File: config.mk
export PLATFORM = ihp-sg13g2
export DESIGN_NAME = ifu_fetch
export DESIGN_NICKNAME = d
export VERILOG_FILES = /design/src/rtl/ifu_fetch.sv
export SDC_FILE = /design/constraint.sdc
export NUM_CORES = 1
export LEC_CHECK = 0
export ABC_CLOCK_PERIOD_IN_PS = 1800
export BUFFER_PORTS_ARGS = -buffer_cell sg13g2_buf_2
export CORE_UTILIZATION = 50
export DETAILED_ROUTE_END_ITERATION = 6
export PLACE_DENSITY = 0.83
export SLEW_MARGIN = 10
export SYNTH_ARGS = -nofsm -noshare
export SYNTH_HDL_FRONTEND = slang
export SYNTH_SLANG_ARGS = --single-unit
export TNS_END_PERCENT = 30
File: constraint.sdc
create_clock -name clk -period 1.8 [get_ports clk]
set_clock_uncertainty 0.15 [all_clocks]
set_input_delay 0.18 -clock clk [delete_from_list [all_inputs] [get_ports clk]]
set_output_delay 0.18 -clock clk [all_outputs]
set_load 0.01 [all_outputs]
File: src/rtl/ifu_fetch.sv
// Instruction fetch unit: holds the architectural PC, fetches one word per
// req/ready handshake, presents it to decode and advances to npc_in on consume.
module ifu_fetch #(
  parameter logic [31:0] PC_RESET = 32'h0000_3000,
  parameter int          IM_WORDS = 4096
) (
  input  logic        clk,
  input  logic        reset,
  input  logic [31:0] npc_in,
  input  logic        advance,
  output logic        imem_req,
  output logic [31:0] imem_addr,
  input  logic        imem_ready,
  input  logic [31:0] imem_rdata,
  output logic [31:0] pc,
  output logic [31:0] pc_plus_4,
  output logic [31:0] instr,
  output logic        instr_valid,
  output logic        fetch_err,
  output logic [31:0] fetch_count
);

  typedef enum logic [1:0] {
    S_FETCH = 2'd0,
    S_WAIT  = 2'd1,
    S_HOLD  = 2'd2,
    S_ERR   = 2'd3
  } state_t;

  localparam logic [31:0] LP_SPAN = 32'(IM_WORDS) << 2;

  state_t      r_state;
  logic [31:0] r_pc;
  logic [31:0] r_instr;
  logic        r_valid;
  logic        r_err;
  logic [31:0] r_count;

  logic [31:0] w_npc_off;
  logic        w_npc_legal;

  // Offset from PC_RESET; targets below PC_RESET wrap to huge values and fail.
  assign w_npc_off   = npc_in - PC_RESET;
  assign w_npc_legal = (npc_in[1:0] == 2'b00) && (w_npc_off < LP_SPAN);

  always_ff @(posedge clk) begin
    if (reset) begin
      r_state <= S_FETCH;
      r_pc    <= PC_RESET;
      r_instr <= '0;
      r_valid <= 1'b0;
      r_err   <= 1'b0;
      r_count <= '0;
    end else begin
      case (r_state)
        S_FETCH: r_state <= S_WAIT;
        S_WAIT: begin
          if (imem_ready) begin
            r_instr <= imem_rdata;
            r_valid <= 1'b1;
            r_count <= r_count + 32'd1;
            r_state <= S_HOLD;
          end
        end
        S_HOLD: begin
          if (advance) begin
            r_valid <= 1'b0;
            if (w_npc_legal) begin
              r_pc    <= npc_in;
              r_state <= S_FETCH;
            end else begin
              r_err   <= 1'b1;
              r_state <= S_ERR;
            end
          end
        end
        default: r_state <= S_ERR;
      endcase
    end
  end

  // Request is a decode of the state register, suppressed while reset is held.
  assign imem_req    = (r_state == S_FETCH) && !reset;
  assign imem_addr   = r_pc;
  assign pc          = r_pc;
  assign pc_plus_4   = r_pc + 32'd4;
  assign instr       = r_instr;
  assign instr_valid = r_valid;
  assign fetch_err   = r_err;
  assign fetch_count = r_count;

endmodule

==> reports/qor.txt, run 1 <==
status -> finished, violations left
violated checks -> fanout limit, setup timing
Ant. Diodes -> 0
syn_area_per_cell -> 17.1 sq um
post-route ant nets -> 0
GPL Wtd Cong -> 0.557
TNS Setup -> -0.458 ns
area grow syn2layout -> 42.5%
Syn. warnings -> 1
Root Buffer -> buf_4
clock sinks -> 100
DR iter-0 viols -> 324
Nets -> 987
Die Area -> 29000 sq um
Initial Utilization -> 0.514
#FFs+latches synth -> 100
Gate Count Post-Synth -> 537
first-pass GRT wire length -> 34100 um
TritonCTS clock tree -> built
CP max FO -> 8
Min-Delay Path Class -> flip-flop to flip-flop
GRT Residual Overflow -> 0
n_taps -> 0
layout cell share with drive strength beyond 1 -> 0.288
vias in the first global route -> 4811
FP Rows -> 35
Port Buffers -> 230
# DRC -> 0
CP Data Required Time -> 1.47 ns
CP Class -> flip-flop to output pin
crit path capture type -> output pin
WL final -> 22500 um
post-route setup slack -> -0.0661 ns
H-tree depth -> 4
gr usage total -> 0.103
CTS Buf Count -> 17
most common cell after layout, fill and taps aside -> buf_2
Max Cap Viol -> 0
Critical Path Source Type -> flip-flop
post-DR vias/cell -> 5.23
Post-Syn Area -> 9170 sq um
Final Max Slew Viols -> 0
min Tclk post-route -> 1.87 ns
post-DP HPWL -> 17100 um
Vias -> 4862
unrepaired setup endpoints after global routing -> true
register area share after synthesis -> 0.534
fmax -> 536 MHz
final period utilization -> 1.04
Top Ports -> 231
leak pwr -> 396 nW
post-synthesis cell type count -> 32
most frequent cells in the layout -> buf_2 (233), tiehi (100), nand2_1 (91), dfrbpq_1 (91)
slew margin rel. -> 0.887
pins over their fanout limit -> 1
Vert. Die Dim -> 170 um
Floorplan Core Area -> 17800 sq um
Cell Pwr Density -> 352 nW/um^2
Longest Clk Path Bufs -> 2
Initial DRT Pass Iterations -> 4
Critical Path AT -> 1.54 ns
Filler cells -> 779
antenna violations before repair -> 0
peak supply drop -> 7.52 mV
Tightest Pin Transition -> 0.284 ns
chip width -> 170 um
pre-CTS WS -> 0.123 ns
wire length per cell -> 24.3 um
final hold violations -> 0
endpoints failing setup -> 10
Most used DFF post-synth -> dfrbpq_1
worst-skew pair later-pin latency -> 0.33 ns
Worst-path clk slew -> 0.04 ns
largest net degree at the start of global routing -> 17
[cell type report]
| type | instances | area [sq um] | area share |
|---|---|---|---|
| timing repair buffer | 330 | 3260 | 0.250 |
| sequential | 100 | 4920 | 0.376 |
| multi-input combinational | 361 | 3660 | 0.280 |
| inverter | 9 | 49.0 | 0.00375 |
| clock buffer | 17 | 392 | 0.0300 |
| clock inverter | 12 | 65.3 | 0.00500 |
| tie | 100 | 726 | 0.0555 |
[flip-flops by register name, summed over array words and instances, names as in the netlist]
name and cells:
fetch_count 32, imem_addr 32, instr 32, r_state 2
fetch_err 1, instr_valid 1
[metal layers]
metal | wire length, um | share of wire | GRT usage | vias to the layer above
Metal2 | 11800 | 0.52 | 0.270 | 2234
Metal3 | 9890 | 0.44 | 0.152 | 118
Metal1 | - | - | - | 2510
Metal5 | 0 | 0 | 0 | -
Metal4 | 822 | 0.036 | 0.00267 | 0
[synthesized netlist by cell type, types with 5 or more instances]
master | number | area (sq um)
and4_1 | 6 | 87.1
and2_1 | 23 | 209
xnor2_1 | 28 | 406
mux2_1 | 12 | 218
buf_1 | 56 | 406
and3_1 | 5 | 63.5
nor3_1 | 6 | 54.4
xor2_1 | 25 | 363
nor4_1 | 6 | 65.3
nor2b_1 | 13 | 118
nand2_1 | 92 | 668
a21oi_1 | 44 | 399
inv_1 | 9 | 49.0
nor2_1 | 28 | 203
or3_1 | 8 | 102
dfrbpq_1 | 100 | 4900
nand3_1 | 18 | 163
nand4_1 | 19 | 207
o21ai_1 | 13 | 118
[critical path: stages, from the launching register on]
cell and delay, ns:
dfrbpq_2 0.18, and4_2 0.19, nand3_1 0.16, nor4_2 0.17, buf_4 0.16, nand4_1 0.13
xnor2_1 0.12, buf_2 0.09
[power by group]
group / switching, mW / internal [mW]
logic: 0.138 / 0.144
clock network: 0.554 / 0.691
registers: 0.0183 / 3.05
[logic make-up after synthesis]
kind of cell,Yosys count,share of synthesized area
DFF,100,0.534
AOI/OAI and AO/OA,58,0.0580
buffers and inverters,75,0.0661
other,1,0.000792
xor gates and xnor gates,53,0.0839
muxes,13,0.0259
and+or+nand+nor,237,0.231
[through the flow]
step	utilization	instances	hold slack, ns	power [mW]	instance area (sq um)
final	0.732	929	0.136	4.60	13100
after global routing	0.732	929	0.156	4.74	13100
after CTS	0.732	929	0.142	4.62	13100
after detailed placement	0.657	843	0.131	3.31	11700
after global placement	0.657	843	0.130	3.30	11700
after floorplan	-	636	0.136	3.20	9890
[path summary, 6_finish.rpt]
path	startpoint	endpoint	slack [ns]	cells after the start
worst max-delay path	imem_addr[9]	pc_plus_4[30]	-0.07	7
worst min-delay path	fetch_err	fetch_err	0.14	2
worst max register to register	r_state[0]	fetch_count[20]	0.16	6
worst min register to register	fetch_err	fetch_err	0.14	2
[repair_timing]
action                                  in CTS  in global routing
hold buffers                                48                  0
setup buffers                                9                  0
endpoints found under the setup margin      18                 18
hold endpoints to repair                    48                  0
pin swaps                                    6                  3
gates cloned                                 0                  0
resized for setup                           10                  3
No activity file was read; power rests on OpenSTA's default activity.
==> run 2: changes to the inputs <==
- GPL_TIMING_DRIVEN: default -> 0
==> reports/qor.txt, run 2 (synthesis results as in run 1) <==
status -> finished, violations left (unchanged)
violated checks -> fanout limit, setup timing (unchanged)
hold path endpoint -> instr[7] (was fetch_err)
clock sinks -> 100 (unchanged)
Metal3 routed WL -> 10600 um (was 9890 um)
Max Cap Viol -> 0 (unchanged)
Initial Utilization -> 0.514 (unchanged)
Root Buffer -> buf_4 (unchanged)
vias in the first global route -> 5039 (was 4811)
Ant. Diodes -> 0 (unchanged)
final hold violations -> 0 (unchanged)
CTS Buf Count -> 17 (unchanged)
fmax -> 494 MHz (was 536 MHz)
Hold Crit Start -> instr[7] (was fetch_err)
Worst R2R Setup Slack -> 0.15 ns (was 0.16 ns)
slew margin rel. -> 0.838 (was 0.887)
Port Buffers -> 229 (was 230)
Final Max Slew Viols -> 0 (unchanged)
layout cell share with drive strength beyond 1 -> 0.292 (was 0.288)
WL final -> 25200 um (was 22500 um)
peak supply drop -> 5.50 mV (was 7.52 mV)
Longest Clk Path Bufs -> 2 (unchanged)
CP Class -> flip-flop to output pin (unchanged)
Die Area -> 29000 sq um (unchanged)
wire length per cell -> 25.3 um (was 24.3 um)
worst r2r src -> r_state[1] (was r_state[0])
Metal2 WL -> 13600 um (was 11800 um)
Min-Delay Path Class -> flip-flop to flip-flop (unchanged)
min Tclk post-route -> 2.02 ns (was 1.87 ns)
Cell Pwr Density -> 338 nW/um^2 (was 352 nW/um^2)
leak pwr -> 371 nW (was 396 nW)
unrepaired setup endpoints after global routing -> true (unchanged)
most frequent cells in the layout -> buf_2 (238), buf_1 (101), tiehi (100), dfrbpq_1 (89), nand2_1 (87) (was buf_2 (233), tiehi (100), nand2_1 (91), dfrbpq_1 (91))
Vias -> 5200 (was 4862)
Metal2 GRT Util -> 0.305 (was 0.270)
Worst-path clk slew -> 0.04 ns (about the same)
GRT Residual Overflow -> 0 (unchanged)
gr usage total -> 0.112 (was 0.103)
H-tree depth -> 4 (unchanged)
Multi-input gate area -> 3680 sq um (was 3660 sq um)
global-route Metal3 utilization -> 0.160 (was 0.152)
WHS Path Cells -> 2 (unchanged)
post-route setup slack -> -0.225 ns (was -0.0661 ns)
TritonCTS clock tree -> built (unchanged)
Critical Path AT -> 1.69 ns (was 1.54 ns)
GPL Wtd Cong -> 0.570 (was 0.557)
Nets -> 1057 (was 987)
Vert. Die Dim -> 170 um (unchanged)
# DRC -> 0 (unchanged)
post-DR vias/cell -> 5.21 (was 5.23)
cell total after placement -> 888 (was 843)
Top Ports -> 231 (unchanged)
post-DP HPWL -> 18500 um (was 17100 um)
crit path capture type -> output pin (unchanged)
worst-skew pair later-pin latency -> 0.34 ns (was 0.33 ns)
Reg2Reg Depth -> 8 (was 6)
Tightest Pin Transition -> 0.405 ns (was 0.284 ns)
CP max FO -> 5 (was 8)
Seq. cell area -> 4920 sq um (about the same)
hold_ws -> 0.151 ns (was 0.136 ns)
DR iter-0 viols -> 303 (was 324)
n_taps -> 0 (unchanged)
Floorplan Core Area -> 17800 sq um (unchanged)
CP Data Required Time -> 1.47 ns (about the same)
Initial DRT Pass Iterations -> 4 (unchanged)
antenna violations before repair -> 0 (unchanged)
Final Non-Filler Cells -> 999 (was 929)
most common cell after layout, fill and taps aside -> buf_2 (unchanged)
Filler cells -> 712 (was 779)
first-pass GRT wire length -> 36600 um (was 34100 um)
area grow syn2layout -> 49.9% (was 42.5%)
grt peak-use layer -> Metal2 (unchanged)
largest net degree at the start of global routing -> 17 (unchanged)
pins over their fanout limit -> 1 (unchanged)
FP Rows -> 35 (unchanged)
Critical Path Source Type -> flip-flop (unchanged)
post-route ant nets -> 0 (unchanged)
routed wl Metal4 -> 1050 um (was 822 um)
final period utilization -> 1.12 (was 1.04)
chip width -> 170 um (unchanged)
endpoints failing setup -> 15 (was 10)
routing usage on Metal4 -> 0.00142 (was 0.00267)
reg2reg end -> imem_addr[6] (was fetch_count[20])
==> run 2: cell types whose count changed in the layout (fill, tap and decap cells not counted), sizes merged <==
cell	before	now
buf	299	368
dlygate4sd3	48	49
==> run 2: repair_timing <==
| action | 4_1_cts | 5_1_grt |
|---|---|---|
| gates resized for setup | 16 | 26 |
| pin swaps | 10 | 11 |
| setup endpoints to repair | 33 | 41 |
| hold buffers | 49 | 0 |
| hold endpoints to repair | 49 | 0 |
| setup buffers | 14 | 25 |
==> run 2: area by class of cell <==
class	count	share of cell area
Buffer	62	0.0360
Clock buffer	17	0.0285
Clock inverter	12	0.00475
Inverter	9	0.00357
Multi-Input combinational cell	361	0.268
Sequential cell	100	0.358
Tie cell	100	0.0528
Timing Repair Buffer	338	0.249
==> run 2: worst max-delay path, stage by stage, from the launching register on <==
cell      delay, ns
dfrbpq_2       0.21
and4_2         0.20
nand3_1        0.10
buf_4          0.11
nor4_2         0.14
buf_4          0.16
buf_1          0.08
nand4_1        0.13
xnor2_1        0.13
buf_2          0.09
==> run 2: worst max-delay path by stage <==
stage	from	to	slack, ns
5_1_grt	imem_addr[19]	pc_plus_4[31]	-0.34
4_1_cts	imem_addr[4]	pc_plus_4[26]	-0.31
6_report	imem_addr[9]	pc_plus_4[31]	-0.22
3_3_place_gp	imem_addr[2]	pc_plus_4[31]	-0.06
2_1_floorplan	imem_addr[2]	pc_plus_4[31]	0.16
3_5_place_dp	npc_in[24]	imem_addr[4]	-0.20
==> run 2: layer usage <==
metal,vias to the layer above,part of all wire
Metal1,2648,-
Metal2,2394,0.54
Metal3,156,0.42
Metal4,2,0.041
Metal5,-,0.00075
==> run 2: report_power, final <==
group / switching, mW / internal, mW
clock: 0.583 / 0.691
sequential: 0.0149 / 3.05
combinational: 0.153 / 0.155
==> run 2: through the flow <==
| stage | util | TNS [ns] | instance area, sq um | power [mW] | worst slack [ns] |
|---|---|---|---|---|---|
| floorplan | - | 0 | 9890 | 3.20 | 0.158 |
| global placement | 0.670 | -0.125 | 12000 | 3.30 | -0.0550 |
| detailed placement | 0.680 | -2.61 | 12100 | 3.32 | -0.200 |
| CTS | 0.756 | -3.50 | 13500 | 4.65 | -0.315 |
| global route | 0.770 | -4.14 | 13700 | 4.78 | -0.342 |
| finish | 0.770 | -2.31 | 13700 | 4.65 | -0.225 |
==> run 3: changes to the inputs <==
- CORE_UTILIZATION: 50 -> 30
- PLACE_DENSITY: 0.83 -> default
==> reports/qor.txt, run 3 (synthesis results as in run 1) <==
GRT Residual Overflow -> 0 (unchanged)
crit path capture type -> output pin (unchanged)
area grow syn2layout -> 53.3% (was 49.9%)
clock sinks -> 100 (unchanged)
Tightest Pin Transition -> 0.489 ns (was 0.405 ns)
Longest Clk Path Bufs -> 2 (unchanged)
chip width -> 210 um (was 170 um)
largest net degree at the start of global routing -> 17 (unchanged)
worst r2r src -> r_state[1] (unchanged)
Port Buffers -> 229 (unchanged)
min Tclk post-route -> 1.92 ns (was 2.02 ns)
Max Cap Viol -> 0 (unchanged)
antenna violations before repair -> 0 (unchanged)
pre-CTS WS -> -0.462 ns (was -0.200 ns)
gr usage total -> 0.0731 (was 0.112)
post-route ant nets -> 0 (unchanged)
unrepaired setup endpoints after global routing -> true (unchanged)
final hold violations -> 0 (unchanged)
hold_ws -> 0.0434 ns (was 0.151 ns)
FP Rows -> 45 (was 35)
DR iter-0 viols -> 162 (was 303)
slew margin rel. -> 0.805 (was 0.838)
Hold Crit Start -> reset (was instr[7])
Cell Pwr Density -> 385 nW/um^2 (was 338 nW/um^2)
Ant. Diodes -> 0 (unchanged)
n_taps -> 0 (unchanged)
CTS Buf Count -> 17 (unchanged)
CP Class -> flip-flop to output pin (unchanged)
Nets -> 1050 (was 1057)
pins over their fanout limit -> 1 (unchanged)
Reg2Reg Depth -> 8 (unchanged)
final instance area -> 14100 sq um (was 13700 sq um)
CP max FO -> 6 (was 5)
Filler cells -> 1784 (was 712)
# DRC -> 0 (unchanged)
critical path startpoint -> imem_addr[6] (was imem_addr[9])
endpoints failing setup -> 14 (was 15)
violated checks -> fanout limit, setup timing (unchanged)
most frequent cells in the layout -> buf_2 (236), tiehi (100), buf_1 (99), nand2_1 (86), dfrbpq_1 (86) (was buf_2 (238), buf_1 (101), tiehi (100), dfrbpq_1 (89), nand2_1 (87))
routing usage on Metal4 -> 0 (was 0.00142)
Vert. Die Dim -> 210 um (was 170 um)
fmax -> 522 MHz (was 494 MHz)
Critical Path AT -> 1.59 ns (was 1.69 ns)
WHS Path Cells -> 3 (was 2)
Die Area -> 44000 sq um (was 29000 sq um)
wire length per cell -> 24.9 um (was 25.3 um)
Critical Path Source Type -> flip-flop (unchanged)
Worst-path clk slew -> 0.03 ns (was 0.04 ns)
Min-Delay Path Class -> input port to flip-flop (was flip-flop to flip-flop)
leak pwr -> 1060 nW (was 371 nW)
reg2reg end -> imem_addr[7] (was imem_addr[6])
Floorplan Core Area -> 29600 sq um (was 17800 sq um)
Final Max Slew Viols -> 0 (unchanged)
post-route setup slack -> -0.116 ns (was -0.225 ns)
Initial DRT Pass Iterations -> 4 (unchanged)
final period utilization -> 1.06 (was 1.12)
Pwr Total -> 5.41 mW (was 4.65 mW)
post-DR vias/cell -> 4.84 (was 5.21)
vias in the first global route -> 4982 (was 5039)
H-tree depth -> 4 (unchanged)
Worst R2R Setup Slack -> 0.12 ns (was 0.15 ns)
layout cell share with drive strength beyond 1 -> 0.296 (was 0.292)
Metal2 GRT Util -> 0.191 (was 0.305)
Vias -> 4798 (was 5200)
GPL Wtd Cong -> 0.565 (was 0.570)
TritonCTS clock tree -> built (unchanged)
CP Data Required Time -> 1.47 ns (about the same)
peak supply drop -> 5.71 mV (was 5.50 mV)
most common cell after layout, fill and taps aside -> buf_2 (unchanged)
hold path endpoint -> instr[15] (was instr[7])
Initial Utilization -> 0.309 (was 0.514)
Top Ports -> 231 (unchanged)
global-route Metal3 utilization -> 0.110 (was 0.160)
WL final -> 24700 um (was 25200 um)
placed inst area -> 12100 sq um (unchanged)
grt peak-use layer -> Metal2 (unchanged)
first-pass GRT wire length -> 36300 um (was 36600 um)
Root Buffer -> buf_8 (was buf_4)
worst-skew pair later-pin latency -> 0.30 ns (was 0.34 ns)
status -> finished, violations left (unchanged)
post-DP HPWL -> 19100 um (was 18500 um)
-- run 3: final cells by class --
cell class | instances | area, sq um | share of cell area
buffer | 62 | 504 | 0.0359
clock buffer | 17 | 749 | 0.0533
clock inverter | 12 | 65.3 | 0.00465
inverter | 9 | 49.0 | 0.00349
multi-input combinational | 361 | 3690 | 0.263
sequential | 100 | 4920 | 0.350
tie | 100 | 726 | 0.0516
timing repair buffer | 331 | 3340 | 0.238
-- run 3: stage by stage --
stage	utilization	TNS [ns]	std cells
detailed placement	0.409	-10.19	888
finish	0.474	-0.990	992
floorplan	-	0	636
global placement	0.404	-5.82	865
global route	0.474	-3.14	992
CTS	0.469	-2.76	981
-- run 3: how the worst max path moves through the flow --
stage	to	cells past startpoint
after global routing	pc_plus_4[31]	7
after CTS	pc_plus_4[31]	9
after global placement	imem_addr[24]	7
after detailed placement	imem_addr[23]	9
final	pc_plus_4[20]	10
after floorplan	pc_plus_4[31]	8
-- run 3: what timing repair did --
item	CTS	global route
setup buffers	18	18
resized for setup	26	26
cloned	0	0
pin swaps	10	13
hold endpoints to repair	47	0
hold buffers	47	0
setup endpoints to repair	38	44
-- run 3: power by group --
part	switching (mW)	internal, mW
registers	0.0139	3.06
logic	0.149	0.156
clock network	0.687	1.35
-- run 3: per-layer routing --
layer,wire (um),part of all wire,vias up
Metal5,0,0,-
Metal4,110,0.0044,0
Metal3,10200,0.41,20
Metal2,14400,0.58,2130
Metal1,-,-,2648
-- run 3: critical path: stages, from the launching register on --
cell      delay [ns]
dfrbpq_2        0.21
and4_2          0.19
nand3_1         0.09
buf_4           0.10
buf_1           0.08
buf_8           0.08
nor3_2          0.14
buf_1           0.11
nand3_1         0.09
xnor2_1         0.11
buf_2           0.09
